This run uses the ASAP7 PDK with modified .lib files. The gates' delay, capacitance and power values were changed, so the results differ from those of the original ASAP7. The other PDK files (.lef, .gds, wire RC) are unchanged.

## config.mk

```make
export PLATFORM = asap7
export DESIGN_NAME = pwm_capture_flat
export DESIGN_NICKNAME = d
export VERILOG_FILES = /design/src/rtl/pwm_capture_if.sv /design/src/rtl/pwm_capture.sv /design/src/flat_wrapper.sv
export SDC_FILE = /design/constraint.sdc
export NUM_CORES = 1
export LEC_CHECK = 0
export BC_NLDM_LIB_FILES = /design/modified/asap7sc7p5t_AO_RVT_FF_nldm_211120.lib /design/modified/asap7sc7p5t_INVBUF_RVT_FF_nldm_220122.lib /design/modified/asap7sc7p5t_OA_RVT_FF_nldm_211120.lib /design/modified/asap7sc7p5t_SIMPLE_RVT_FF_nldm_211120.lib /design/modified/asap7sc7p5t_SEQ_RVT_FF_nldm_220123.lib
export BUFFER_PORTS_ARGS = -buffer_cell BUFx4_ASAP7_75t_R
export CAP_MARGIN = 20
export CORE_ASPECT_RATIO = 1.5
export CORE_MARGIN = 1.2
export CORE_UTILIZATION = 53
export CORNER = BC
export DETAILED_ROUTE_END_ITERATION = 12
export PLACE_DENSITY_LB_ADDON = 0.15
export SLEW_MARGIN = 15
export SYNTH_ARGS = -nofsm -noshare
export SYNTH_HDL_FRONTEND = slang
export SYNTH_SLANG_ARGS = --single-unit
```

## constraint.sdc

```tcl
# times in ps, capacitances in fF
create_clock -name clock -period 130 [get_ports clock]
set_clock_uncertainty 15 [all_clocks]
set_input_delay 0 -clock clock [delete_from_list [all_inputs] [get_ports clock]]
set_output_delay 0 -clock clock [all_outputs]
set_load 1 [all_outputs]
```

## src/rtl/pwm_capture_if.sv

```systemverilog
// pwm_capture_if: signal bundle between a PWM capture block and its user.
//   enable       : measurement enable (user -> capture)
//   pwm_in       : asynchronous PWM waveform (source -> capture)
//   high_count   : high time of the last complete period, in clock cycles
//   period_count : rising edge to rising edge time, in clock cycles
//   valid        : one-cycle strobe, counts updated this cycle
//   timeout      : no rising edge seen for 2^CNT_W-1 cycles (sticky)
//   stuck_level  : synchronised line level when timeout was raised
// master = the side that drives enable/pwm_in; slave = the capture block.
interface pwm_capture_if #(
  parameter int CNT_W = 10
);
  logic             enable;
  logic             pwm_in;
  logic [CNT_W-1:0] high_count;
  logic [CNT_W-1:0] period_count;
  logic             valid;
  logic             timeout;
  logic             stuck_level;

  modport master (
    output enable, pwm_in,
    input  high_count, period_count, valid, timeout, stuck_level
  );

  modport slave (
    input  enable, pwm_in,
    output high_count, period_count, valid, timeout, stuck_level
  );
endinterface

```

## src/rtl/pwm_capture.sv

```systemverilog
// pwm_capture: measures high time and period of an external PWM line.
//   clock : system clock, rising edge
//   reset : asynchronous, active-high
//   bus   : pwm_capture_if.slave (enable, pwm_in in; counts, valid,
//           timeout, stuck_level out)
// Path from pwm_in to valid is SYNC_STAGES synchroniser flops, one edge
// detect register and the registered FSM output. SYNC_STAGES must be 2 or 3.
//
// state   | meaning
// --------+---------------------------------------------------------
// ST_IDLE | disabled, counters held at 0
// ST_ARM  | waiting for the first rising edge; per_ctr counts idle cycles
// ST_MEAS | counting period and high time between rising edges
module pwm_capture #(
  parameter int CNT_W       = 10,
  parameter int SYNC_STAGES = 2
) (
  input logic          clock,
  input logic          reset,
  pwm_capture_if.slave bus
);

  typedef enum logic [1:0] {ST_IDLE, ST_ARM, ST_MEAS} state_t;

  localparam logic [CNT_W-1:0] MAX = '1;
  localparam logic [CNT_W-1:0] ONE = CNT_W'(1);

  logic [SYNC_STAGES-1:0] r_sync;
  logic                   r_s_d;
  logic                   r_rise;
  logic                   r_s_q;
  logic                   w_s;
  logic                   w_rise;

  state_t                 r_state;
  logic [CNT_W-1:0]       r_per_ctr;
  logic [CNT_W-1:0]       r_hi_ctr;
  logic [CNT_W-1:0]       r_high_count;
  logic [CNT_W-1:0]       r_period_count;
  logic                   r_valid;
  logic                   r_timeout;
  logic                   r_stuck_level;

  assign w_s    = r_sync[SYNC_STAGES-1];
  assign w_rise = w_s & ~r_s_d;

  // r_rise and r_s_q are the edge flag and the level it belongs to, kept on
  // the same stage so both edges of the input see identical delay.
  always_ff @(posedge clock or posedge reset) begin
    if (reset) begin
      r_sync <= '0;
      r_s_d  <= 1'b0;
      r_rise <= 1'b0;
      r_s_q  <= 1'b0;
    end else begin
      r_sync <= {r_sync[SYNC_STAGES-2:0], bus.pwm_in};
      r_s_d  <= w_s;
      r_rise <= w_rise;
      r_s_q  <= w_s;
    end
  end

  always_ff @(posedge clock or posedge reset) begin
    if (reset) begin
      r_state        <= ST_IDLE;
      r_per_ctr      <= '0;
      r_hi_ctr       <= '0;
      r_high_count   <= '0;
      r_period_count <= '0;
      r_valid        <= 1'b0;
      r_timeout      <= 1'b0;
      r_stuck_level  <= 1'b0;
    end else begin
      r_valid <= 1'b0;
      if (!bus.enable) begin
        r_state   <= ST_IDLE;
        r_per_ctr <= '0;
        r_hi_ctr  <= '0;
      end else begin
        case (r_state)
          ST_IDLE: begin
            r_per_ctr <= '0;
            r_hi_ctr  <= '0;
            r_state   <= ST_ARM;
          end
          ST_ARM: begin
            if (r_rise) begin
              r_per_ctr <= ONE;
              r_hi_ctr  <= ONE;
              r_timeout <= 1'b0;
              r_state   <= ST_MEAS;
            end else if (r_per_ctr == MAX) begin
              // restart the idle count so a lasting fault re-samples the level
              r_timeout     <= 1'b1;
              r_stuck_level <= r_s_q;
              r_per_ctr     <= '0;
            end else begin
              r_per_ctr <= r_per_ctr + ONE;
            end
          end
          ST_MEAS: begin
            // a rise on the same edge as saturation still reports the period
            if (r_rise) begin
              r_high_count   <= r_hi_ctr;
              r_period_count <= r_per_ctr;
              r_valid        <= 1'b1;
              r_per_ctr      <= ONE;
              r_hi_ctr       <= ONE;
              r_timeout      <= 1'b0;
            end else if (r_per_ctr == MAX) begin
              r_timeout     <= 1'b1;
              r_stuck_level <= r_s_q;
              r_per_ctr     <= '0;
              r_hi_ctr      <= '0;
              r_state       <= ST_ARM;
            end else begin
              r_per_ctr <= r_per_ctr + ONE;
              if (r_s_q && (r_hi_ctr != MAX)) r_hi_ctr <= r_hi_ctr + ONE;
            end
          end
          default: begin
            r_state   <= ST_IDLE;
            r_per_ctr <= '0;
            r_hi_ctr  <= '0;
          end
        endcase
      end
    end
  end

  assign bus.high_count   = r_high_count;
  assign bus.period_count = r_period_count;
  assign bus.valid        = r_valid;
  assign bus.timeout      = r_timeout;
  assign bus.stuck_level  = r_stuck_level;

endmodule

```

## src/flat_wrapper.sv

```systemverilog
// flat-port wrapper written by rule: the top's interface ports become plain ports
module pwm_capture_flat 
#(
  parameter int CNT_W       = 10,
  parameter int SYNC_STAGES = 2
)
  (clock, reset, bus_enable, bus_pwm_in, bus_high_count, bus_period_count, bus_valid, bus_timeout, bus_stuck_level);
  pwm_capture_if #(.CNT_W(CNT_W)) bus_i ();
  input logic clock;
  input logic reset;
  input wire logic [$bits(bus_i.enable)-1:0] bus_enable;
  input wire logic [$bits(bus_i.pwm_in)-1:0] bus_pwm_in;
  output wire logic [$bits(bus_i.high_count)-1:0] bus_high_count;
  output wire logic [$bits(bus_i.period_count)-1:0] bus_period_count;
  output wire logic [$bits(bus_i.valid)-1:0] bus_valid;
  output wire logic [$bits(bus_i.timeout)-1:0] bus_timeout;
  output wire logic [$bits(bus_i.stuck_level)-1:0] bus_stuck_level;
  assign bus_i.enable = bus_enable;
  assign bus_i.pwm_in = bus_pwm_in;
  assign bus_high_count = bus_i.high_count;
  assign bus_period_count = bus_i.period_count;
  assign bus_valid = bus_i.valid;
  assign bus_timeout = bus_i.timeout;
  assign bus_stuck_level = bus_i.stuck_level;
  pwm_capture #(.CNT_W(CNT_W), .SYNC_STAGES(SYNC_STAGES)) u_core (.clock(clock), .reset(reset), .bus(bus_i));
endmodule
```

## asap7_excerpts/config.mk

```make
# From asap7/config.mk (excerpt)
# A value set with ?= is a default, which the design's own settings replace.
export DONT_USE_CELLS          = *x1p*_ASAP7* *xp*_ASAP7*
export DONT_USE_CELLS          += SDF* ICG*
export IO_PLACER_H             ?= M4
export IO_PLACER_V             ?= M5
export MIN_ROUTING_LAYER       ?= M2
export MIN_CLK_ROUTING_LAYER   ?= M4
export MAX_ROUTING_LAYER       ?= M7
```

## asap7_excerpts/tech.lef

```lef
# From asap7/lef/asap7_tech_1x_201209.lef (excerpt)
LAYER M1
  TYPE ROUTING ;
  DIRECTION VERTICAL ;
  PITCH 0.036 ;
  WIDTH 0.018 ;
END M1
LAYER M2
  TYPE ROUTING ;
  DIRECTION HORIZONTAL ;
  WIDTH 0.018 ;
  PITCH 0.045 0.036 ;
END M2
LAYER M3
  TYPE ROUTING ;
  DIRECTION VERTICAL ;
  PITCH 0.036 ;
  WIDTH 0.018 ;
END M3
LAYER M4
  TYPE ROUTING ;
  DIRECTION HORIZONTAL ;
  PITCH 0.048 ;
  WIDTH 0.024 ;
END M4
LAYER M5
  TYPE ROUTING ;
  DIRECTION VERTICAL ;
  PITCH 0.048 ;
  WIDTH 0.024 ;
END M5
LAYER M6
  TYPE ROUTING ;
  DIRECTION HORIZONTAL ;
  PITCH 0.064 ;
  WIDTH 0.032 ;
END M6
LAYER M7
  TYPE ROUTING ;
  DIRECTION VERTICAL ;
  PITCH 0.064 ;
  WIDTH 0.032 ;
  TYPE ROUTING ;
  DIRECTION VERTICAL ;
END M7
# From asap7/lef/asap7sc7p5t_28_R_1x_220121a.lef (excerpt)
SITE asap7sc7p5t
  CLASS CORE ;
  SIZE 0.054 BY 0.270 ;
END asap7sc7p5t
```

## asap7_excerpts/setRC.tcl

```tcl
# From asap7/setRC.tcl (excerpt)
# Resistance in kohm and capacitance in fF, per um of wire. Final timing uses extracted values instead.
set_layer_rc -layer M2 -resistance 4.62311E-02 -capacitance 1.84542E-01
set_layer_rc -layer M3 -resistance 3.63251E-02 -capacitance 1.53955E-01
set_layer_rc -layer M4 -resistance 2.03083E-02 -capacitance 1.89434E-01
set_layer_rc -layer M5 -resistance 1.93005E-02 -capacitance 1.71593E-01
set_layer_rc -layer M6 -resistance 1.18619E-02 -capacitance 1.76146E-01
set_layer_rc -layer M7 -resistance 1.25311E-02 -capacitance 1.47030E-01
set_wire_rc -signal -resistance 3.23151E-02 -capacitance 1.73323E-01
set_wire_rc -clock -resistance 5.13971E-02 -capacitance 1.44549E-01
```

## asap7_excerpts/modified/cells.lib

```liberty
/* modified .lib: these are not the original PDK's values */
/* Excerpt of the modified library that the flow read. Cells: for some kinds of gate, the type with
   the most total area after synthesis (run 1). Some cells of the worst setup path after synthesis
   (run 1) are included. Delay tables are given for some arcs of that path, cut to the rows and
   columns near its slews and loads. Of an arc's conditions, only those that set its delay on the
   path are kept. Further tables are examples, with their first few index points only. All files
   have the units and conditions of the first. Everything else is left out. */
/* /design/modified/asap7sc7p5t_AO_RVT_FF_nldm_211120.lib (modified) */
library (asap7sc7p5t_AO_RVT_FF_nldm_211120) {
  delay_model : table_lookup;
  capacitive_load_unit (1,ff);
  leakage_power_unit : "1pW";
  time_unit : "1ps";
  voltage_unit : "1V";
  input_threshold_pct_fall : 50;
  input_threshold_pct_rise : 50;
  nom_voltage : 0.77;
  output_threshold_pct_fall : 50;
  output_threshold_pct_rise : 50;
  slew_lower_threshold_pct_fall : 10;
  slew_lower_threshold_pct_rise : 10;
  slew_upper_threshold_pct_fall : 90;
  slew_upper_threshold_pct_rise : 90;
  lu_table_template (delay_template_7x7_x1) {
    variable_1 : input_net_transition;
    variable_2 : total_output_net_capacitance;
  }
  cell (AO21x1_ASAP7_75t_R) {
    area : 0.08748;
    leakage_power () {
      value : 77.0942;
    }
    pin (Y) {
      direction : output;
      function : "(A1 * A2) + (B)";
      max_capacitance : 46.08;
    }
    pin (A1) {
      direction : input;
      capacitance : 0.675809;
      rise_capacitance : 0.675809;
      fall_capacitance : 0.666641;
    }
    pin (A2) {
      direction : input;
      capacitance : 0.691249;
      rise_capacitance : 0.691249;
      fall_capacitance : 0.691061;
    }
    pin (B) {
      direction : input;
      capacitance : 0.691565;
      rise_capacitance : 0.683232;
      fall_capacitance : 0.691565;
    }
  }
  cell (AO32x2_ASAP7_75t_R) {
    area : 0.13122;
    pin (Y) {
      direction : output;
      function : "(A1 * A2 * A3) + (B1 * B2)";
      max_capacitance : 92.16;
      timing () {
        related_pin : "A1";
        timing_sense : positive_unate;
        timing_type : combinational;
        when : "(A2 * A3 * !B1 * !B2)";
        cell_rise (delay_template_7x7_x1) {
          index_1 ("5, 10");
          index_2 ("1.44, 2.88, 5.76");
          values ( \
            "16.2027, 18.4883, 22.2658", \
            "17.222, 19.5013, 23.2807" \
          );
        }
      }
    }
    pin (A1) {
      direction : input;
      capacitance : 0.612495;
      rise_capacitance : 0.607472;
      fall_capacitance : 0.612495;
    }
    pin (A2) {
      direction : input;
      capacitance : 0.511803;
      rise_capacitance : 0.511803;
      fall_capacitance : 0.508508;
    }
    pin (A3) {
      direction : input;
      capacitance : 0.563764;
      rise_capacitance : 0.563764;
      fall_capacitance : 0.559819;
    }
    pin (B1) {
      direction : input;
      capacitance : 0.531221;
      rise_capacitance : 0.531221;
      fall_capacitance : 0.531049;
    }
    pin (B2) {
      direction : input;
      capacitance : 0.483558;
      rise_capacitance : 0.483558;
      fall_capacitance : 0.478355;
    }
  }
}
/* /design/modified/asap7sc7p5t_INVBUF_RVT_FF_nldm_220122.lib (modified) */
library (asap7sc7p5t_INVBUF_RVT_FF_nldm_211120) {
  lu_table_template (delay_template_7x7_x1) {
    variable_1 : input_net_transition;
    variable_2 : total_output_net_capacitance;
  }
  cell (BUFx12f_ASAP7_75t_R) {
    area : 0.26244;
    pin (Y) {
      direction : output;
      function : "A";
      max_capacitance : 368.64;
      timing () {
        related_pin : "A";
        timing_sense : positive_unate;
        timing_type : combinational;
        cell_fall (delay_template_7x7_x1) {
          index_1 ("5, 10, 20");
          index_2 ("5.76, 11.52");
          values ( \
            "9.92412, 11.3391", \
            "11.2224, 12.6384", \
            "13.6604, 15.0874" \
          );
        }
      }
    }
    pin (A) {
      direction : input;
      capacitance : 1.97733;
      rise_capacitance : 1.97733;
      fall_capacitance : 1.97365;
    }
  }
  cell (BUFx2_ASAP7_75t_R) {
    area : 0.0729;
    leakage_power () {
      value : 73.062;
    }
    pin (Y) {
      direction : output;
      function : "A";
      max_capacitance : 92.16;
    }
    pin (A) {
      direction : input;
      capacitance : 0.438552;
      rise_capacitance : 0.438552;
      fall_capacitance : 0.438297;
    }
  }
  cell (INVx1_ASAP7_75t_R) {
    area : 0.04374;
    leakage_power () {
      value : 16.3081;
    }
    pin (Y) {
      direction : output;
      function : "!A";
      max_capacitance : 46.08;
      timing () {
        related_pin : "A";
        timing_sense : negative_unate;
        timing_type : combinational;
        cell_rise (delay_template_7x7_x1) {
          index_1 ("5, 10, 20");
          index_2 ("0.72, 1.44, 2.88");
          values ( \
            "3.24328, 4.47649, 6.89132", \
            "4.16623, 5.52662, 7.93057", \
            "5.47239, 7.2794, 10.1268" \
          );
        }
      }
    }
    pin (A) {
      direction : input;
      capacitance : 0.711065;
      rise_capacitance : 0.711025;
      fall_capacitance : 0.711065;
    }
  }
}
/* /design/modified/asap7sc7p5t_OA_RVT_FF_nldm_211120.lib (modified) */
library (asap7sc7p5t_OA_RVT_FF_nldm_211120) {
  lu_table_template (delay_template_7x7_x1) {
    variable_1 : input_net_transition;
    variable_2 : total_output_net_capacitance;
  }
  power_lut_template (power_template_7x7_x1) {
    variable_1 : input_transition_time;
    variable_2 : total_output_net_capacitance;
  }
  cell (OA21x2_ASAP7_75t_R) {
    area : 0.10206;
    leakage_power () {
      value : 112.473;
    }
    pin (Y) {
      direction : output;
      function : "(A1 * B) + (A2 * B)";
      max_capacitance : 92.16;
      timing () {
        related_pin : "A1";
        timing_sense : positive_unate;
        timing_type : combinational;
        cell_rise (delay_template_7x7_x1) {
          index_1 ("5, 10, 20");
          index_2 ("1.44, 2.88");
          values ( \
            "8.52125, 9.89998", \
            "9.31748, 10.6965", \
            "10.8441, 12.2089" \
          );
        }
      }
      internal_power () {
        related_pin : "B";
        when : "(!A1 * A2)";
        rise_power (power_template_7x7_x1) {
          index_1 ("5, 10, 20");
          index_2 ("1.44, 2.88");
          values ( \
            "0.159192, 0.166559", \
            "0.154866, 0.161744", \
            "0.151379, 0.156301" \
          );
        }
      }
    }
    pin (A1) {
      direction : input;
      capacitance : 0.463768;
      rise_capacitance : 0.45759;
      fall_capacitance : 0.463768;
    }
    pin (A2) {
      direction : input;
      capacitance : 0.486368;
      rise_capacitance : 0.486368;
      fall_capacitance : 0.486316;
    }
    pin (B) {
      direction : input;
      capacitance : 0.477241;
      rise_capacitance : 0.477241;
      fall_capacitance : 0.471939;
    }
  }
}
/* /design/modified/asap7sc7p5t_SIMPLE_RVT_FF_nldm_211120.lib (modified) */
library (asap7sc7p5t_SIMPLE_RVT_FF_nldm_250407) {
  lu_table_template (delay_template_7x7) {
    variable_1 : input_net_transition;
    variable_2 : total_output_net_capacitance;
  }
  power_lut_template (power_template_7x7) {
    variable_1 : input_transition_time;
    variable_2 : total_output_net_capacitance;
  }
  cell (AND2x4_ASAP7_75t_R) {
    area : 0.1458;
    pin (Y) {
      direction : output;
      function : "(A * B)";
      max_capacitance : 184.32;
      timing () {
        related_pin : "A";
        timing_sense : positive_unate;
        timing_type : combinational;
        cell_fall (delay_template_7x7) {
          index_1 ("10, 20");
          index_2 ("5.76, 11.52, 23.04");
          values ( \
            "11.1032, 13.4328, 17.6905", \
            "13.1171, 15.4491, 19.7051" \
          );
        }
      }
    }
    pin (A) {
      direction : input;
      capacitance : 1.21855;
      rise_capacitance : 1.21855;
      fall_capacitance : 1.19413;
    }
    pin (B) {
      direction : input;
      capacitance : 1.17428;
      rise_capacitance : 1.1722;
      fall_capacitance : 1.17428;
    }
  }
  cell (AND3x1_ASAP7_75t_R) {
    area : 0.08748;
    cell_leakage_power : 50.941;
    leakage_power () {
      value : 50.941;
    }
    pin (Y) {
      direction : output;
      function : "(A * B * C)";
      max_capacitance : 46.08;
    }
    pin (A) {
      direction : input;
      capacitance : 0.705588;
      rise_capacitance : 0.704616;
      fall_capacitance : 0.705588;
    }
    pin (B) {
      direction : input;
      capacitance : 0.661443;
      rise_capacitance : 0.661443;
      fall_capacitance : 0.649378;
    }
    pin (C) {
      direction : input;
      capacitance : 0.69705;
      rise_capacitance : 0.69705;
      fall_capacitance : 0.684156;
    }
  }
  cell (NAND2x1_ASAP7_75t_R) {
    area : 0.08748;
    cell_leakage_power : 35.7812;
    leakage_power () {
      value : 35.7812;
    }
    pin (Y) {
      direction : output;
      function : "(!A) + (!B)";
      max_capacitance : 46.08;
      internal_power () {
        related_pin : "B";
        rise_power (power_template_7x7) {
          index_1 ("5, 10");
          index_2 ("0.72, 1.44, 2.88");
          values ( \
            "0.32633, 0.356784, 0.384649", \
            "0.297632, 0.324054, 0.354787" \
          );
        }
      }
    }
    pin (A) {
      direction : input;
      capacitance : 1.19767;
      rise_capacitance : 1.19767;
      fall_capacitance : 1.16029;
    }
    pin (B) {
      direction : input;
      capacitance : 1.19941;
      rise_capacitance : 1.19762;
      fall_capacitance : 1.19941;
    }
  }
  cell (NAND2x2_ASAP7_75t_R) {
    area : 0.1458;
    pin (Y) {
      direction : output;
      function : "(!A) + (!B)";
      max_capacitance : 92.16;
      timing () {
        related_pin : "A";
        timing_sense : negative_unate;
        timing_type : combinational;
        cell_rise (delay_template_7x7) {
          index_1 ("5, 10");
          index_2 ("1.44, 2.88");
          values ( \
            "5.85369, 7.3871", \
            "7.10495, 8.64766" \
          );
        }
      }
    }
    pin (A) {
      direction : input;
      capacitance : 2.32999;
      rise_capacitance : 2.32999;
      fall_capacitance : 2.26017;
    }
    pin (B) {
      direction : input;
      capacitance : 2.46615;
      rise_capacitance : 2.46192;
      fall_capacitance : 2.46615;
    }
  }
  cell (NOR3x1_ASAP7_75t_R) {
    area : 0.16038;
    cell_leakage_power : 35.3953;
    leakage_power () {
      value : 35.3953;
    }
    pin (Y) {
      direction : output;
      function : "(!A * !B * !C)";
      max_capacitance : 46.08;
      timing () {
        related_pin : "A";
        timing_sense : negative_unate;
        timing_type : combinational;
        cell_rise (delay_template_7x7) {
          index_1 ("5, 10, 20");
          index_2 ("0.72, 1.44, 2.88");
          values ( \
            "4.78084, 6.25178, 9.07959", \
            "5.75182, 7.24247, 10.0782", \
            "6.97857, 8.94082, 12.1928" \
          );
        }
      }
    }
    pin (A) {
      direction : input;
      capacitance : 1.46393;
      rise_capacitance : 1.46393;
      fall_capacitance : 1.45913;
    }
    pin (B) {
      direction : input;
      capacitance : 1.42442;
      rise_capacitance : 1.37416;
      fall_capacitance : 1.42442;
    }
    pin (C) {
      direction : input;
      capacitance : 1.38434;
      rise_capacitance : 1.32862;
      fall_capacitance : 1.38434;
    }
  }
  cell (OR4x1_ASAP7_75t_R) {
    area : 0.10206;
    cell_leakage_power : 41.657;
    leakage_power () {
      value : 41.657;
    }
    pin (Y) {
      direction : output;
      function : "(A) + (B) + (C) + (D)";
      max_capacitance : 46.08;
    }
    pin (A) {
      direction : input;
      capacitance : 0.532113;
      rise_capacitance : 0.532113;
      fall_capacitance : 0.530858;
    }
    pin (B) {
      direction : input;
      capacitance : 0.497052;
      rise_capacitance : 0.487737;
      fall_capacitance : 0.497052;
    }
    pin (C) {
      direction : input;
      capacitance : 0.495991;
      rise_capacitance : 0.485729;
      fall_capacitance : 0.495991;
    }
    pin (D) {
      direction : input;
      capacitance : 0.510659;
      rise_capacitance : 0.499503;
      fall_capacitance : 0.510659;
    }
  }
  cell (OR4x2_ASAP7_75t_R) {
    area : 0.11664;
    pin (Y) {
      direction : output;
      function : "(A) + (B) + (C) + (D)";
      max_capacitance : 92.16;
      timing () {
        related_pin : "B";
        timing_sense : positive_unate;
        timing_type : combinational;
        cell_fall (delay_template_7x7) {
          index_1 ("5, 10");
          index_2 ("1.44, 2.88, 5.76");
          values ( \
            "15.832, 17.5699, 20.3518", \
            "16.3377, 18.0745, 20.8551" \
          );
        }
      }
    }
    pin (A) {
      direction : input;
      capacitance : 0.532132;
      rise_capacitance : 0.532132;
      fall_capacitance : 0.531202;
    }
    pin (B) {
      direction : input;
      capacitance : 0.497316;
      rise_capacitance : 0.487841;
      fall_capacitance : 0.497316;
    }
    pin (C) {
      direction : input;
      capacitance : 0.495463;
      rise_capacitance : 0.485584;
      fall_capacitance : 0.495463;
    }
    pin (D) {
      direction : input;
      capacitance : 0.510069;
      rise_capacitance : 0.498971;
      fall_capacitance : 0.510069;
    }
  }
  cell (TIEHIx1_ASAP7_75t_R) {
    area : 0.04374;
    cell_leakage_power : 0.44972;
    leakage_power () {
      value : 0.44972;
    }
    pin (H) {
      direction : output;
      function : "1";
    }
  }
  cell (XOR2x2_ASAP7_75t_R) {
    area : 0.16038;
    cell_leakage_power : 77.2828;
    leakage_power () {
      value : 77.2828;
    }
    pin (Y) {
      direction : output;
      function : "(A * !B) + (!A * B)";
      max_capacitance : 92.16;
      timing () {
        related_pin : "A";
        timing_sense : non_unate;
        timing_type : combinational;
        cell_rise (delay_template_7x7) {
          index_1 ("5, 10");
          index_2 ("1.44, 2.88");
          values ( \
            "12.2049, 13.5708", \
            "12.9801, 14.3483" \
          );
        }
      }
    }
    pin (A) {
      direction : input;
      capacitance : 0.985868;
      rise_capacitance : 0.909532;
      fall_capacitance : 0.985868;
    }
    pin (B) {
      direction : input;
      capacitance : 1.07092;
      rise_capacitance : 1.07092;
      fall_capacitance : 1.06445;
    }
  }
}
/* /design/modified/asap7sc7p5t_SEQ_RVT_FF_nldm_220123.lib (modified) */
library (asap7sc7p5t_SEQ_RVT_FF_nldm_220123) {
  lu_table_template (delay_template_7x7) {
    variable_1 : input_net_transition;
    variable_2 : total_output_net_capacitance;
  }
  power_lut_template (passive_power_template_7x1) {
    variable_1 : input_transition_time;
  }
  cell (DFFASRHQNx1_ASAP7_75t_R) {
    area : 0.37908;
    leakage_power () {
      value : 112.496;
    }
    pin (QN) {
      direction : output;
      function : "IQN";
      max_capacitance : 46.08;
      timing () {
        related_pin : "CLK";
        timing_sense : non_unate;
        timing_type : rising_edge;
        cell_fall (delay_template_7x7) {
          index_1 ("5, 10");
          index_2 ("0.72, 1.44");
          values ( \
            "23.0091, 25.4776", \
            "23.9744, 26.4461" \
          );
        }
      }
    }
    pin (CLK) {
      direction : input;
      capacitance : 0.39749;
      rise_capacitance : 0.39749;
      fall_capacitance : 0.397337;
      internal_power () {
        when : "(!D * !RESETN * !SETN * !QN)";
        rise_power (passive_power_template_7x1) {
          index_1 ("5, 10, 20");
          values ( \
            "0.277635, 0.273618, 0.269727" \
          );
        }
      }
    }
    pin (D) {
      direction : input;
      capacitance : 0.492509;
      rise_capacitance : 0.492509;
      fall_capacitance : 0.490204;
    }
    pin (RESETN) {
      direction : input;
      capacitance : 0.634298;
      rise_capacitance : 0.634298;
      fall_capacitance : 0.632239;
    }
    pin (SETN) {
      direction : input;
      capacitance : 0.919923;
      rise_capacitance : 0.918067;
      fall_capacitance : 0.919923;
    }
    ff (IQN,IQNN) {
      clear : "!SETN";
      clocked_on : "CLK";
      next_state : "!D";
      preset : "!RESETN";
    }
  }
}
```

The following results are with the modified .lib, not the original.
Cells and area after synthesis (run 1), for the excerpt's cell types
- instances and area (cell type ; number ; area of all instances (µm²)):
    DFFASRHQNx1 ; 49 ; 18.575
    OA21x2 ; 32 ; 3.266
    NAND2x1 ; 27 ; 2.362
    INVx1 ; 39 ; 1.706
    AND3x1 ; 16 ; 1.400
    AO21x1 ; 13 ; 1.137
    BUFx2 ; 15 ; 1.094
    OR4x1 ; 6 ; 0.612
    NOR3x1 ; 3 ; 0.481
    XOR2x2 ; 3 ; 0.481
    BUFx12f ; 1 ; 0.262
    OR4x2 ; 2 ; 0.233
    AND2x4 ; 1 ; 0.146
    NAND2x2 ; 1 ; 0.146
    AO32x2 ; 1 ; 0.131
    TIEHIx1 ; 1 ; 0.044
    types not in the excerpt (16) ; 46 ; 4.855
    total ; 256 ; 36.931

Slew, load and delay along the worst setup path after synthesis (run 1)
Ideal clock, no wire load.
- path type: reg-to-reg
- clock arrival at the launching flip-flop: 0.0 ps
- arc by arc (cell type ; pins ; edge in and out ; input slew (ps) ; load capacitance (fF) ; arc delay (ps)):
    DFFASRHQNx1 ; CLK->QN ; rise->fall ; 0.0 ; 1.01 ; 23.0
    BUFx6f ; A->Y ; fall->fall ; 10.2 ; 4.03 ; 11.4
    OR4x2 ; B->Y ; fall->fall ; 5.5 ; 4.56 ; 19.2
    OR4x2 ; C->Y ; fall->fall ; 10.7 ; 4.85 ; 20.7
    AND2x4 ; A->Y ; fall->fall ; 11.1 ; 5.96 ; 11.4
    BUFx12f ; A->Y ; fall->fall ; 6.6 ; 9.30 ; 11.2
    NAND2x2 ; A->Y ; fall->rise ; 6.7 ; 0.61 ; 5.4
    AO32x2 ; A1->Y ; rise->rise ; 5.7 ; 0.49 ; 14.8
- arrival: 117.2 ps
- data required time: 105.8 ps
- setup slack: -11.5 ps

The following results are with the modified .lib, not the original.
==> out/qor.csv, run 1 <==
metric,value,unit
unrepaired setup endpoints after global routing,false,
DR vias/cell,5.566,
Tcrit/Tclk final,97.84,%
ANT cells,0,
Die Ht,12.62,um
GRT Total Usage,6.992,%
power per cell area,20060,nW/um2
Worst-Skew Late Latency,32,ps
post-route insts no fill,435,
fin util,68.80,%
Async SR Flop Fraction,100.0,%
warning count from the yosys run,1,
headroom to the max-slew limit,88.89,%
"Slew Viols, Final",0,
DR DRC count,0,
initial core utilization,54.77,%
main flop type after synthesis,DFFASRHQNx1,
clk slew on worst S/H paths,23,ps
CP max FO,16,
cts bufs inserted,5,
synthesis-to-layout area growth,25.62,%
fin nets,364,
vias in the first global route,2419,
largest net degree at the start of global routing,37,
Clock Path Buffers,2,
Power Total,0.9307,mW
Max Freq,7862,MHz
fraction of layout cells with a size suffix above 1,37.67,%
Post-CTS Setup Inserts,0,
Post-Syn Instances,256,
Vias,2421,
most frequent cells in the layout,"49 x DFFASRHQNx1, 49 x TIEHIx1, 39 x INVx1, 32 x OA21x2, 29 x BUFx3",
Critical Path End Type,flip-flop,
M3 routed WL,359,um
Yosys cell types,32,
WL per Instance,1.402,um
Post-Route WL,610,um
I/O Buffers,26,
maximum VDD drop,5392,uV
IO Pins,27,
reg2reg start,u_core.r_per_ctr[2]$_DFF_PP0_,
status,completed,
WL M4,27,um
Initial DRC Count,24,
Row Count,37,
register area share after synthesis,50.30,%
clk root buf,BUFx2,
final hold vios,0,
Period minus WS final,127.2,ps
synthesized area,36.93,um2
Placed Cells incl. Taps,414,
Final Cell Area,46.39,um2
CP Data Required Time,144,ps
hpwl dp,468.7,um
WP data arrival,141,ps
Fin Setup TNS,0,ps
critical path type,reg2reg,
Post-DRT Antenna Nets,0,
post-placement cell area,44.67,um2
CTS tree,built,
first-pass GRT wire length,1.071,mm
DIE AREA,116.3,um2
FILL cells,388,
"flops & latches, synth",49,
routability cong.,0.5326,
critical path startpoint category,flip-flop,
Worst Hold Class,in2async,
syn_area_per_cell,0.1443,um2
Die X,9.215,um
Least-Margin Pin Slew,35.57,ps
clk sink count,49,
Pleak,18.30,nW
grt ovf,0,
H-tree levels,2,
maximum capacitance violations,0,
Critical Path Start,u_core.r_per_ctr[2]$_DFF_PP0_,
Setup-failing EPs final,0,
Pre-Repair DR Iteration Count,4,
core area,67.43,um2
M2 Routed Length,203,um
worst max-delay path: stages, from the launching register on:
cell and delay (ps):
DFFASRHQNx1 27, OR4x2 17, OR4x2 17, AND2x4 12, AO21x1 14, AO32x2 19
per-layer routing:
layer	part of all wire, %	GRT usage (%)
M3	59	16.65
M4	4.4	2.003
M2	33	12.56
M7	0	0
M6	0	0
M5	3.1	2.429
logic make-up (layout without fill, tap and decap cells):
logic type	after synthesis	after routing	share of synthesized area, %
buf+inv	61	118	10.42
compound gates	58	58	16.11
other cells	1	49	0.1184
xor+xnor	3	3	1.303
flops	49	49	50.30
simple gates	84	84	21.75
area by class of cell:
cell class | count | area (um2) | share of cell area [%]
clock buffer | 6 | 0.5978 | 1.288
clock inverter | 2 | 0.1166 | 0.2514
inverter | 39 | 1.706 | 3.677
multi-input combinational | 145 | 14.52 | 31.30
sequential | 49 | 18.57 | 40.04
tap | 74 | 2.158 | 4.651
tie | 49 | 2.143 | 4.620
timing repair buffer | 71 | 6.576 | 14.17
power by group:
group	leakage (nW)	switching (mW)	internal [mW]	total, mW
clock network	0.407	0.152	0.0934	0.245
registers	3.17	0.0309	0.397	0.428
logic	14.7	0.105	0.153	0.257
worst paths after layout:
check | end | slack (ps) | depth (start not counted)
max | u_core.r_hi_ctr[0]$_DFFE_PP0P_ | 3 | 5
min | u_core.r_hi_ctr[1]$_DFFE_PP0P_ | 1 | 6
max reg2reg | u_core.r_hi_ctr[0]$_DFFE_PP0P_ | 3 | 5
min reg2reg | u_core.r_sync[1]$_DFF_PP0_ | 4 | 1
max in group asynchronous | u_core.bus.high_count[6]$_DFFE_PP0P_ | 84 | 6
min in group clock | u_core.r_sync[1]$_DFF_PP0_ | 4 | 1
Yosys cell counts (4+ instances only):
master	count	area [um2]
DFFASRHQNx1	49	18.57
INVx1	39	1.706
OA21x2	32	3.266
NAND2x1	27	2.362
AND3x1	16	1.400
BUFx2	15	1.094
AO21x1	13	1.137
AND2x2	6	0.5249
OR4x1	6	0.6124
NOR2x1	5	0.4374
OAI21x1	5	0.5832
OR3x1	5	0.4374
BUFx6f	4	0.5832
repair_timing:
item                       in CTS  in global routing
hold endpoints to repair       90                  0
hold buffers                   13                  0
setup endpoints to repair       0                  1
resized for setup               0                  1
registers in the layout, indices dropped and copies added (netlist names), 2 cells and up:
signal and cells:
u_core.r_hi_ctr 10, u_core.r_state 2, u_core.r_sync 2, u_core.bus.period_count 10
u_core.bus.high_count 10, u_core.r_per_ctr 10
per-stage QoR:
stage | hold WS [ps] | setup slack, ps
final | 1.085 | 2.802
after global placement | -8.414 | 6.925
after CTS | 0.7786 | 3.361
after global routing | 1.065 | 0.9757
after floorplan | -21.28 | -11.16
after detailed placement | -8.429 | 5.767
No activity file was read; power rests on OpenSTA's default activity.
==> run 2, diff against run 1 <==
--- a/config.mk
+++ b/config.mk
@@ -13,8 +13,8 @@
 export CORE_UTILIZATION = 53
 export CORNER = BC
 export DETAILED_ROUTE_END_ITERATION = 12
+export HOLD_SLACK_MARGIN = 5.0
 export PLACE_DENSITY_LB_ADDON = 0.15
-export SLEW_MARGIN = 15
 export SYNTH_ARGS = -nofsm -noshare
 export SYNTH_HDL_FRONTEND = slang
 export SYNTH_SLANG_ARGS = --single-unit
The following results are with the modified .lib, not the original.
==> out/qor.csv, run 2 (synthesis results as in run 1) <==
metric,value,unit
FILL cells,389,
Post-Route WL,608,um
post-route insts no fill,438,
Die X,9.215,um
synthesis-to-layout area growth,26.21,%
first-pass GRT wire length,1.067,mm
I/O Buffers,26,
Setup-failing EPs final,0,
DR DRC count,0,
Least-Margin Pin Slew,35.64,ps
M3 routed WL,357,um
Worst-Skew Late Latency,32,ps
hold wc startpoint,u_core.r_sync[1]$_DFF_PP0_,
CP Data Required Time,144,ps
Placed Cells incl. Taps,414,
largest net degree at the start of global routing,37,
final hold vios,0,
H-tree levels,2,
Tcrit/Tclk final,97.64,%
Worst Hold Class,reg2reg,
reg2reg start,u_core.r_per_ctr[2]$_DFF_PP0_,
Initial DRC Count,24,
initial core utilization,54.77,%
Final Cell Area,46.61,um2
critical path type,reg2reg,
Pleak,18.41,nW
CP max FO,16,
post-placement cell area,44.67,um2
WP data arrival,141,ps
Pre-Repair DR Iteration Count,4,
IO Pins,27,
clk slew on worst S/H paths,23,ps
clk sink count,49,
M2 Routed Length,202,um
power per cell area,20000,nW/um2
status,completed,
most frequent cells in the layout,"49 x DFFASRHQNx1, 49 x TIEHIx1, 39 x INVx1, 32 x OA21x2, 29 x BUFx3",
unrepaired setup endpoints after global routing,false,
routability cong.,0.5326,
Die Ht,12.62,um
fin nets,367,
fraction of layout cells with a size suffix above 1,38.19,%
headroom to the max-slew limit,88.86,%
GRT Total Usage,6.956,%
DR vias/cell,5.580,
critical path startpoint category,flip-flop,
WL M4,27,um
core area,67.43,um2
CTS tree,built,
hpwl dp,468.7,um
cts bufs inserted,5,
Period minus WS final,126.9,ps
maximum VDD drop,5393,uV
vias in the first global route,2419,
clk root buf,BUFx2,
Clock Path Buffers,2,
maximum capacitance violations,0,
Critical Path End Type,flip-flop,
Post-DRT Antenna Nets,0,
R2R Setup Slk,3,ps
worst hold stages,1,
Critical Path Start,u_core.r_per_ctr[2]$_DFF_PP0_,
Reg2Reg Depth,5,
grt ovf,0,
WL per Instance,1.388,um
"Slew Viols, Final",0,
DIE AREA,116.3,um2
ANT cells,0,
Vias,2444,
Max Freq,7879,MHz
Row Count,37,
-- run 2: cell types whose count changed in the layout (fill, tap and decap cells not counted) --
cell and delta:
BUFx2 +3
-- run 2: repair_timing --
action                     in CTS  in global routing
hold buffers                   16                  0
hold endpoints to repair       96                  0
setup endpoints to repair       0                  1
resized for setup               0                  1
setup buffers                   0                  0
-- run 2: layer usage --
metal  global-route usage (%)  part of all wire (%)  vias up
M7                          0                     0        -
M1                          -                     -      986
M4                      2.003                   4.4       25
M5                      2.429                   3.1        0
M2                      12.59                    33     1353
M3                      16.47                    59       80
M6                          0                     0        0
-- run 2: final cells by class --
| cell class | instances | area, um2 | share of cell area [%] |
|---|---|---|---|
| Tie cell | 49 | 2.143 | 4.598 |
| Clock inverter | 2 | 0.1166 | 0.2502 |
| Inverter | 39 | 1.706 | 3.660 |
| Multi-Input combinational cell | 145 | 14.52 | 31.15 |
| Sequential cell | 49 | 18.57 | 39.85 |
| Tap cell | 74 | 2.158 | 4.629 |
| Clock buffer | 6 | 0.5978 | 1.282 |
| Timing Repair Buffer | 74 | 6.794 | 14.58 |
-- run 2: path summary, 6_finish.rpt --
path / to
setup / recovery: u_core.r_hi_ctr[0]$_DFFE_PP0P_
hold / removal: u_core.r_s_d$_DFF_PP0_
setup reg to reg: u_core.r_hi_ctr[0]$_DFFE_PP0P_
hold reg to reg: u_core.r_s_d$_DFF_PP0_
max in group asynchronous: u_core.bus.high_count[6]$_DFFE_PP0P_
min in group asynchronous: u_core.r_hi_ctr[1]$_DFFE_PP0P_
-- run 2: critical path: stages (launching register included) --
cell	delay (ps)
DFFASRHQNx1	27
OR4x2	17
OR4x2	17
AND2x4	12
AO21x1	14
AO32x2	19
-- run 2: through the flow --
step	TNS, ps	setup WS, ps	hold WS [ps]	util (%)	power [mW]
after floorplan	-42.92	-11.16	-21.28	-	0.5926
after global placement	0	6.925	-8.414	66.25	0.6885
after detailed placement	0	5.767	-8.429	66.25	0.6918
after CTS	0	3.361	6.146	69.04	0.9424
after global routing	0	0.9757	6.726	69.12	0.9733
final	0	3.073	6.376	69.12	0.9321
-- run 2: where the power goes --
| part | total, mW | switching, mW | internal, mW |
|---|---|---|---|
| combinational | 0.259 | 0.105 | 0.154 |
| clock | 0.245 | 0.152 | 0.0934 |
| sequential | 0.428 | 0.0308 | 0.397 |
| total | 0.932 | 0.287 | 0.645 |
